--- src/rtl/cache_wb.sv ---
// cache_wb: set-associative write-back data cache between a word-addressed
// processor port and a line-addressed memory port. Lines are 4 x 32-bit words.
// Replacement is FIFO per set. A miss on a dirty victim writes the victim line
// back first and then reads the new line.
//
// Ports
//   clk            clock, rising edge
//   proc_reset_n   asynchronous active-low reset
//   proc_read      processor read request
//   proc_write     processor write request (wins if both are high)
//   proc_addr      word address: [1:0] word offset, [SET_BITS+1:2] set index,
//                  upper bits tag
//   proc_wdata     processor write data
//   proc_rdata     read data, zero unless a read completes this cycle
//   proc_stall     request not complete this cycle
//   mem_read       line read request
//   mem_write      line write request
//   mem_addr       line address
//   mem_wdata      line write data
//   mem_rdata      line read data
//   mem_ready      one-cycle completion pulse from memory
//   hit_cnt        completed hits (only with CACHE_STATS_EN defined)
//   miss_cnt       misses leaving IDLE (only with CACHE_STATS_EN defined)
//
// Build option: define CACHE_STATS_EN to add the hit/miss counters.
//
// state     | meaning
// IDLE      | lookup; hits complete in the same cycle
// WRITEBACK | dirty victim line being written to memory
// ALLOCATE  | requested line being read from memory into the victim way
module cache_wb #(
  parameter int ADDR_W   = 30,
  parameter int SET_BITS = 2,
  parameter int WAYS     = 2
) (
  input  logic              clk,
  input  logic              proc_reset_n,
  input  logic              proc_read,
  input  logic              proc_write,
  input  logic [ADDR_W-1:0] proc_addr,
  input  logic [31:0]       proc_wdata,
  output logic [31:0]       proc_rdata,
  output logic              proc_stall,
  output logic              mem_read,
  output logic              mem_write,
  output logic [ADDR_W-3:0] mem_addr,
  output logic [127:0]      mem_wdata,
  input  logic [127:0]      mem_rdata,
  input  logic              mem_ready
`ifdef CACHE_STATS_EN
  ,
  output logic [31:0]       hit_cnt,
  output logic [31:0]       miss_cnt
`endif
);

  localparam int SETS     = 1 << SET_BITS;
  localparam int TAG_W    = ADDR_W - 2 - SET_BITS;
  localparam int WAY_BITS = (WAYS > 1) ? $clog2(WAYS) : 1;

  typedef enum logic [1:0] {IDLE, WRITEBACK, ALLOCATE} state_t;

  state_t state_q, state_d;

  logic                valid_q [SETS][WAYS];
  logic                dirty_q [SETS][WAYS];
  logic [TAG_W-1:0]    tag_q   [SETS][WAYS];
  logic [127:0]        data_q  [SETS][WAYS];
  logic [WAY_BITS-1:0] fifo_q  [SETS];

  logic [SET_BITS-1:0] idx;
  logic [TAG_W-1:0]    tag_in;
  logic [6:0]          word_lsb;
  logic                req, is_write, is_read;
  logic                hit;
  logic [WAY_BITS-1:0] hit_way, victim_way;
  logic [127:0]        hit_line, wr_line, alloc_line;
  logic [31:0]         hit_word;
  logic                idle_hit_wr, alloc_done;

  assign idx      = proc_addr[SET_BITS+1:2];
  assign tag_in   = proc_addr[ADDR_W-1:SET_BITS+2];
  assign word_lsb = {proc_addr[1:0], 5'b0};
  assign req      = proc_read | proc_write;
  assign is_write = proc_write;
  assign is_read  = proc_read & ~proc_write;

  always_comb begin
    hit     = 1'b0;
    hit_way = '0;
    for (int w = 0; w < WAYS; w++) begin
      if (valid_q[idx][w] && (tag_q[idx][w] == tag_in)) begin
        hit     = 1'b1;
        hit_way = WAY_BITS'(w);
      end
    end
  end

  assign victim_way = fifo_q[idx];
  assign hit_line   = data_q[idx][hit_way];
  assign hit_word   = hit_line[word_lsb +: 32];

  // Line images with the processor word merged at the addressed offset.
  always_comb begin
    wr_line                  = hit_line;
    wr_line[word_lsb +: 32]  = proc_wdata;
    alloc_line               = mem_rdata;
    if (is_write) begin
      alloc_line[word_lsb +: 32] = proc_wdata;
    end
  end

  assign idle_hit_wr = (state_q == IDLE) && is_write && hit;
  assign alloc_done  = (state_q == ALLOCATE) && mem_ready;

  // State register
  always_ff @(posedge clk or negedge proc_reset_n) begin
    if (!proc_reset_n) begin
      state_q <= IDLE;
    end else begin
      state_q <= state_d;
    end
  end

  // Next-state logic
  always_comb begin
    state_d = state_q;
    case (state_q)
      IDLE: begin
        if (req && !hit) begin
          if (valid_q[idx][victim_way] && dirty_q[idx][victim_way]) begin
            state_d = WRITEBACK;
          end else begin
            state_d = ALLOCATE;
          end
        end
      end
      WRITEBACK: if (mem_ready) state_d = ALLOCATE;
      ALLOCATE:  if (mem_ready) state_d = IDLE;
      default:   state_d = IDLE;
    endcase
  end

  // Output logic; everything is held at zero while reset is asserted so an
  // in-flight memory request is dropped immediately.
  always_comb begin
    proc_rdata = '0;
    proc_stall = 1'b0;
    mem_read   = 1'b0;
    mem_write  = 1'b0;
    mem_addr   = '0;
    mem_wdata  = '0;
    if (proc_reset_n) begin
      case (state_q)
        IDLE: begin
          if (req) begin
            if (hit) begin
              if (is_read) proc_rdata = hit_word;
            end else begin
              proc_stall = 1'b1;
            end
          end
        end
        WRITEBACK: begin
          proc_stall = 1'b1;
          mem_write  = 1'b1;
          mem_addr   = {tag_q[idx][victim_way], idx};
          mem_wdata  = data_q[idx][victim_way];
        end
        ALLOCATE: begin
          mem_read   = 1'b1;
          mem_addr   = proc_addr[ADDR_W-1:2];
          proc_stall = ~mem_ready;
          if (mem_ready && is_read) proc_rdata = mem_rdata[word_lsb +: 32];
        end
        default: ;
      endcase
    end
  end

  // Valid/dirty bits and FIFO pointers
  always_ff @(posedge clk or negedge proc_reset_n) begin
    if (!proc_reset_n) begin
      for (int s = 0; s < SETS; s++) begin
        fifo_q[s] <= '0;
        for (int w = 0; w < WAYS; w++) begin
          valid_q[s][w] <= 1'b0;
          dirty_q[s][w] <= 1'b0;
        end
      end
    end else begin
      if (idle_hit_wr) begin
        dirty_q[idx][hit_way] <= 1'b1;
      end
      if (alloc_done) begin
        valid_q[idx][victim_way] <= 1'b1;
        dirty_q[idx][victim_way] <= is_write;
        fifo_q[idx] <= (WAYS == 1) ? '0 : fifo_q[idx] + 1'b1;
      end
    end
  end

  // Tag and data storage carry no reset; valid bits qualify them.
  always_ff @(posedge clk) begin
    if (idle_hit_wr) begin
      data_q[idx][hit_way] <= wr_line;
    end
    if (alloc_done) begin
      data_q[idx][victim_way] <= alloc_line;
      tag_q[idx][victim_way]  <= tag_in;
    end
  end

`ifdef CACHE_STATS_EN
  always_ff @(posedge clk or negedge proc_reset_n) begin
    if (!proc_reset_n) begin
      hit_cnt  <= '0;
      miss_cnt <= '0;
    end else if ((state_q == IDLE) && req) begin
      if (hit) hit_cnt  <= hit_cnt + 32'd1;
      else     miss_cnt <= miss_cnt + 32'd1;
    end
  end
`endif

endmodule

--- config.mk ---
export PLATFORM = asap7
export DESIGN_NAME = cache_wb
export DESIGN_NICKNAME = d
export VERILOG_FILES = /design/src/rtl/cache_wb.sv
export SDC_FILE = /design/constraint.sdc
export NUM_CORES = 2
export LEC_CHECK = 0
export ABC_AREA = 1
export ABC_CLOCK_PERIOD_IN_PS = 690
export BUFFER_PORTS_ARGS = -buffer_cell BUFx2_ASAP7_75t_R
export CORE_MARGIN = 2
export CORE_UTILIZATION = 55
export CORNER = TC
export CTS_CLUSTER_DIAMETER = 25
export CTS_CLUSTER_SIZE = 8
export DETAILED_ROUTE_END_ITERATION = 10
export PLACE_DENSITY = 0.83
export SLEW_MARGIN = 30
export SYNTH_ARGS = -nofsm -noshare
export SYNTH_HDL_FRONTEND = slang
export SYNTH_SLANG_ARGS = --single-unit
--- constraint.sdc ---
# times in ps, capacitances in fF
create_clock -name clk -period 690 [get_ports clk]
set_input_delay 103.5 -clock clk [delete_from_list [all_inputs] [get_ports clk]]
set_output_delay 103.5 -clock clk [all_outputs]
set_load 10 [all_outputs]
## Yosys cells after proc, flatten, opt, wreduce, memory -nomap -nowiden

Memories as Yosys holds them, arrays and structs flattened.
Cells that the tools add are included.

- Register bits after elaboration: 22
- Memory bits (writable): 1,232
- Output and inout port bits: 191
- Memories kept: 2

Memory list:

| memory | words | bits a word | rd ports | clocked after Yosys merged registers in | write ports | line | source |
|---|---|---|---|---|---|---|---|
| data_q | 4 | 256 | 1 | 0 | 1 | 68 | `logic [127:0] data_q [SETS][WAYS];` |
| tag_q | 4 | 52 | 1 | 0 | 1 | 67 | `logic [TAG_W-1:0] tag_q [SETS][WAYS];` |

- Add/subtract/negate cells: 2
- Order comparisons: 6
- Equality and inequality tests: 7
- Shifts and indexed selects: 4
- Mux-type cells: 334
- Bitwise operators: 265
- Reductions and logical operators: 14

Operators with widths:

| cell | number |
|---|---|
| 2-to-1 mux 128 bit | 11 |
| 2-to-1 mux 256 bit | 2 |
| 2-to-1 mux 1 bit | 279 |
| bitwise OR 1 bit | 257 |
| bitwise mux 128 bit | 2 |
| demux 128 bit (select 1 bit) | 2 |
| indexed part select 128 x 8 -> 32 bit | 2 |
| 2-to-1 mux 32 bit | 5 |
| variable shift 32 x 9 -> 128 bit, first input constant | 1 |
| indexed part select 32 x 9 -> 128 bit | 1 |
| 2-to-1 mux 26 bit | 4 |
| case mux 32 bit (2 select lines) | 1 |
| case mux 28 bit (2 select lines) | 1 |
| == test 26 bit | 2 |
| 2-to-1 mux 52 bit | 1 |
| 2-to-1 mux 28 bit | 1 |
| demux 26 bit (select 1 bit) | 1 |
| 2-to-1 mux 2 bit | 10 |
| 2-to-1 mux 8 bit | 2 |
| bitwise OR 8 bit | 2 |
| logical AND 1 bit | 11 |
| negation 7 -> 9 bit | 1 |
| binary-select mux 2 bit (select 2 bit) | 2 |
| bitwise mux 8 bit | 1 |
| other kinds (23) | 30 |

## Depth between registers and ports, before layout

- Word-level depth: 17
- Mapped depth: 22
- Depth with buffers taken out: 17

## Worst setup path before layout

OpenSTA, ideal clock, no wires.

- Path type: input -> output
- Start point: in proc_addr[2]
- End point: out proc_rdata[10]
- Arrival time: 524.9 ps
- Data required time: 586.5 ps
- Setup slack: 61.6 ps
- Stages on the path: 18
- Path buffers: 4
- Cells stage by stage: BUFx4f -> INVx4 -> BUFx6f -> NOR2x2 -> BUFx3 -> AOI22x1 -> AND2x2 -> NOR2x1 -> NOR2x1 -> NAND2x1 -> NOR2x1 -> NAND3x1 -> NOR2x1 -> OAI21x1 -> NOR2x1 -> BUFx2 -> OAI21x1 -> AOI21x1

- Word-level cells in the longest chain between the ends: 16

Ends and longest elaborated chain:

| element | line | source |
|---|---|---|
| start, declared | 40 | `input logic [ADDR_W-1:0] proc_addr,` |
| parallel branches: the longest is 12 deep, another holds memory (4 x 52 bit) | -- |  |
| 2-to-1 mux 32 bit (*) | 157 | `if (hit) begin` |
| 2-to-1 mux 32 bit (*) | 156 | `if (req) begin` |
| case mux 32 bit (2 select lines) (*) | 154 | `case (state_q)` |
| 2-to-1 mux 32 bit (*) | 153 | `if (proc_reset_n) begin` |
| end, declared | 42 | `output logic [31:0] proc_rdata,` |

Mark *: on every way between the ends. The select of a mux whose other input is x is not followed.

## Worst setup path after layout

- Start point: in proc_addr[3]
- End point: out mem_wdata[80]

- Word-level cells in the longest chain between the ends: 10

Ends and longest elaborated chain:

| element | line | source |
|---|---|---|
| NOT 2 -> 3 bit (not written as such) | 99 | `assign victim_way = fifo_q[idx];` |
| binary-select mux 1 bit (select 2 bit) | 99 |  |
| 2-to-1 mux 1 bit (not written as such) (2 in series) | 99 |  |
| NOT 1 -> 2 bit (not written as such) | 168 | `mem_wdata = data_q[idx][victim_way];` |
| 2-to-1 mux 128 bit (not written as such) (*) (3 in series) | 168 |  |
| 2-to-1 mux 128 bit (*) | 154 |  |
| 2-to-1 mux 128 bit (*) | 153 |  |
| end, declared | 47 | `output logic [127:0] mem_wdata,` |

Mark *: on every way between the ends. The rest lies on a longest branch, timed or not. The select of a mux whose other input is x is not followed.

==> PnR_summary.wiki <==
{| class="wikitable"
! Metric !! Value
|-
| Clock-pin transition on the worst setup and hold timing paths || 11 ps
|-
| Global-route congestion overflow total || 0
|-
| Maxcap violations || 0
|-
| Layout Utilization || 62.1%
|-
| Gate count after technology mapping || 8,813
|-
| Antenna Nets Post-Route || 0
|-
| Vias || 85,900
|-
| Library cell used as clock root buffer || BUFx16f_ASAP7_75t_R
|-
| Die H || 48.7 um
|-
| Final hold slack || 23.2 ps
|-
| Core area || slightly below 0.002 mm2
|-
| Area contributors post-synth || DFFHQNx1_ASAP7_75t_R, AOI21x1_ASAP7_75t_R, OAI21x1_ASAP7_75t_R, NAND2x1_ASAP7_75t_R, AND2x2_ASAP7_75t_R
|-
| Fill cells || 8,643
|-
| Placed inst area || 0.00113 mm2
|-
| Wire length the detailed router placed on M2 || 9290 um
|-
| CTS buffer count || 174
|-
| Layout Skew || 17.1 ps
|-
| Share of flip-flops with an asynchronous set or reset after synthesis || under 10%
|-
| DRT Wirelength || 31,500 um
|-
| Main flop type after synthesis || DFFHQNx1_ASAP7_75t_R
|-
| Die width || 48.7 um
|-
| Unrepaired setup endpoints after global routing || true
|-
| Power per unit of standard cell area || approximately 11,000 mW/mm2
|-
| Maximum net fanout on the critical path || 100
|-
| Outcome || finished with violations
|-
| Number of register bits inferred by synthesis || 1,254
|-
| Number of buffers inserted by port buffering || about 390
|-
| Worst Max-Slew Pin Slew || 311 ps
|-
| Minimum clock period after layout || 714 ps
|-
| # nets final || 9,369
|-
| First-pass iteration count of the detailed router || 8
|-
| Post-synth top area share || 32.7%
|-
| Clock sink count || between 1,000 and 1,500
|-
| Type of the tightest min-delay check || input port to flip-flop
|-
| Critical path required time || 587 ps
|-
| Antenna cell count || 0
|-
| Share of layout cells above drive strength 1 || 25.9%
|-
| Std-Cell Rows || 164
|-
| Global-route wire length before repair || approximately 45,000 um
|-
| Data arrival time of the worst path || 611 ps
|-
| Final setup margin || -24.5 ps
|-
| Post-synthesis sequential area ratio || 33.5%
|-
| Endpoints failing hold || 0
|-
| Avg WL per Cell || 3.28 um
|-
| Maximum number of pins on one net before global-route repair || 130
|-
| Leakage Power || 1090 nW
|-
| Syn avg cell area || ~0.12 um2
|-
| Max-slew headroom || 2.95%
|-
| Detailed Place HPWL || 21,700 um
|-
| Deepest clock path buffer count || 3
|-
| Aggregate global-route resource usage || approximately 15%
|-
| Area growth from synthesis to layout || 11.9%
|-
| Setup violations, final || 26
|-
| Initial core utilization || 55.5%
|-
| Avg Vias per Cell || 8.94
|-
| CTS tree || built
|-
| Syn Std Cell Area || between 0.001 and 0.0015 mm2
|-
| Maximum achievable frequency || roughly 1.4 GHz
|-
| Violation count after the first detailed-routing iteration || ~2,200
|-
| Vias in the first global route || about 76,000
|-
| Peak supply drop || 4.51 mV
|-
| Final worst-path cycle share || 104%
|-
| Area enclosed by the die boundary || approximately 0.0024 mm2
|-
| Number of different library cells in the post-synthesis netlist || 36
|-
| Weighted congestion reported at the end of routability-driven placement || 0.635
|-
| Final Instance Area || 0.00123 mm2
|-
| Library cell with the largest summed area after synthesis || DFFHQNx1_ASAP7_75t_R
|-
| Violated checks || negative setup slack
|-
| Crit path capture type || output pin
|-
| Startpoint type of the worst setup path || input port
|-
| Number of design rule violations left after detail routing || 0
|-
| Clock latency on the worst-skew pair || approximately 120 ps
|-
| M3 wirelength from detailed routing || 14,700 um
|-
| IO Pins || 386
|-
| Routed wire length on M4 || 6410 um
|-
| Worst Setup Path Type || input port to output pin
|-
| Accumulated negative setup slack || -336 ps
|-
| Warnings, synthesis || 1
|-
| H-tree Lvls || 4
|-
| DP Worst Slack || -5.11 ps
|-
| Max-slew violations || 0
|}
==> registers in the layout, summed over array words and instances, names as in the netlist <==
register  count
data_q     1024
valid_q       8
tag_q       208
state_q       2
fifo_q        4
dirty_q       8
==> logic make-up after synthesis <==
group	Yosys count	synth area share [%]
AOI/OAI and AO/OA	3419	36.3
xor gates and xnor gates	12	0.175
buffers and inverters	1678	9.35
DFF	1254	33.5
other	1	0.00399
and+or+nand+nor	2449	20.7
==> cells in the mapped netlist (all sizes together), types with 8 or more instances <==
| cell | instances |
|---|---|
| AOI21 | 1489 |
| DFFHQN | 1232 |
| BUF | 804 |
| NOR3 | 134 |
| AO32 | 26 |
| INV | 874 |
| NOR2 | 370 |
| NAND3 | 38 |
| AO22 | 193 |
| OAI21 | 668 |
| AO21 | 375 |
| XOR2 | 12 |
| NAND2 | 873 |
| AOI22 | 49 |
| AO221 | 128 |
| OA21 | 147 |
| DFFASRHQN | 22 |
| OAI22 | 8 |
| AND3 | 269 |
| OA22 | 131 |
| AND2 | 673 |
| OR3 | 89 |
| OA211 | 205 |
==> where the power goes <==
| group | internal (W) | leakage (nW) | switching (W) |
|---|---|---|---|
| sequential | 0.00417 | 285 | 0.000496 |
| clock | 0.00257 | 131 | 0.00102 |
| combinational | 0.00214 | 676 | 0.00308 |
| total | 0.00888 | 1090 | 0.00459 |
==> worst paths after layout <==
| path | from | cells past startpoint | slack [ps] | end |
|---|---|---|---|---|
| max | proc_addr[3] | 12 | -24 | mem_wdata[80] |
| min | proc_addr[20] | 2 | 23 | tag_q[0][16] |
| max reg2reg | tag_q[0][10] | 18 | 103 | data_q[2][148] |
| min reg2reg | valid_q[0] | 1 | 59 | valid_q[0] |
| max in group asynchronous | proc_reset_n | 2 | 606 | valid_q[0] |
| min in group asynchronous | proc_reset_n | 2 | 35 | state_q[0] |
==> cell type report <==
class / count / area (um2) / share of cell area, %
Timing Repair Buffer: 967 / 96.5 / 7.87
Tie cell: 22 / 0.962 / 0.0784
Tap cell: 411 / 12.0 / 0.977
Multi-Input combinational cell: 5881 / 628 / 51.2
Inverter: 874 / 38.8 / 3.17
Clock inverter: 12 / 5.25 / 0.428
Clock buffer: 186 / 77.6 / 6.33
Sequential cell: 1254 / 368 / 30.0
==> metal layers <==
metal	global-route usage, %	vias up	share of wire (%)
M1	-	30300	-
M2	33.4	46200	29
M3	30.2	8437	47
M4	7.86	914	20
M5	3.24	50	3.1
M6	0.186	2	0.27
M7	0.0302	-	0.016
==> per-stage QoR <==
step                      instances  power (W)
after global routing           9607     0.0138
after global placement         9366    0.00968
after CTS                      9568     0.0134
after floorplan                8834    0.00906
after detailed placement       9368    0.00980
final                          9607     0.0135
==> worst max-delay path, cell delays in order <==
cell and delay, ps:
BUFx3_ASAP7_75t_R 29, INVx6_ASAP7_75t_R 25, BUFx10_ASAP7_75t_R 38, NAND2x2_ASAP7_75t_R 29, BUFx12f_ASAP7_75t_R 25, NOR2x1_ASAP7_75t_R 17
OR4x1_ASAP7_75t_R 45, BUFx6f_ASAP7_75t_R 36, BUFx10_ASAP7_75t_R 41, NAND2x1_ASAP7_75t_R 46, OA211x2_ASAP7_75t_R 37, BUFx2_ASAP7_75t_R 40
==> repair_timing <==
action                                 CTS  global route
gates resized for setup                 55            42
gates cloned                             0             6
setup buffers                            1            26
endpoints found under the hold margin    1             0
setup endpoints to repair               54            54
hold buffers                             1             0
pin swaps                                5            22
==> placed cells by master (no fill, tap or decap), types with 205 or more instances in the layout <==
cell type                n
AOI21x1_ASAP7_75t_R   1489
DFFHQNx1_ASAP7_75t_R  1232
NAND2x1_ASAP7_75t_R    860
INVx1_ASAP7_75t_R      857
AND2x2_ASAP7_75t_R     673
OAI21x1_ASAP7_75t_R    668
BUFx3_ASAP7_75t_R      423
AO21x1_ASAP7_75t_R     375
BUFx2_ASAP7_75t_R      364
NOR2x1_ASAP7_75t_R     356
AND3x1_ASAP7_75t_R     269
OA211x2_ASAP7_75t_R    205
(Power assumes the default switching activity.)
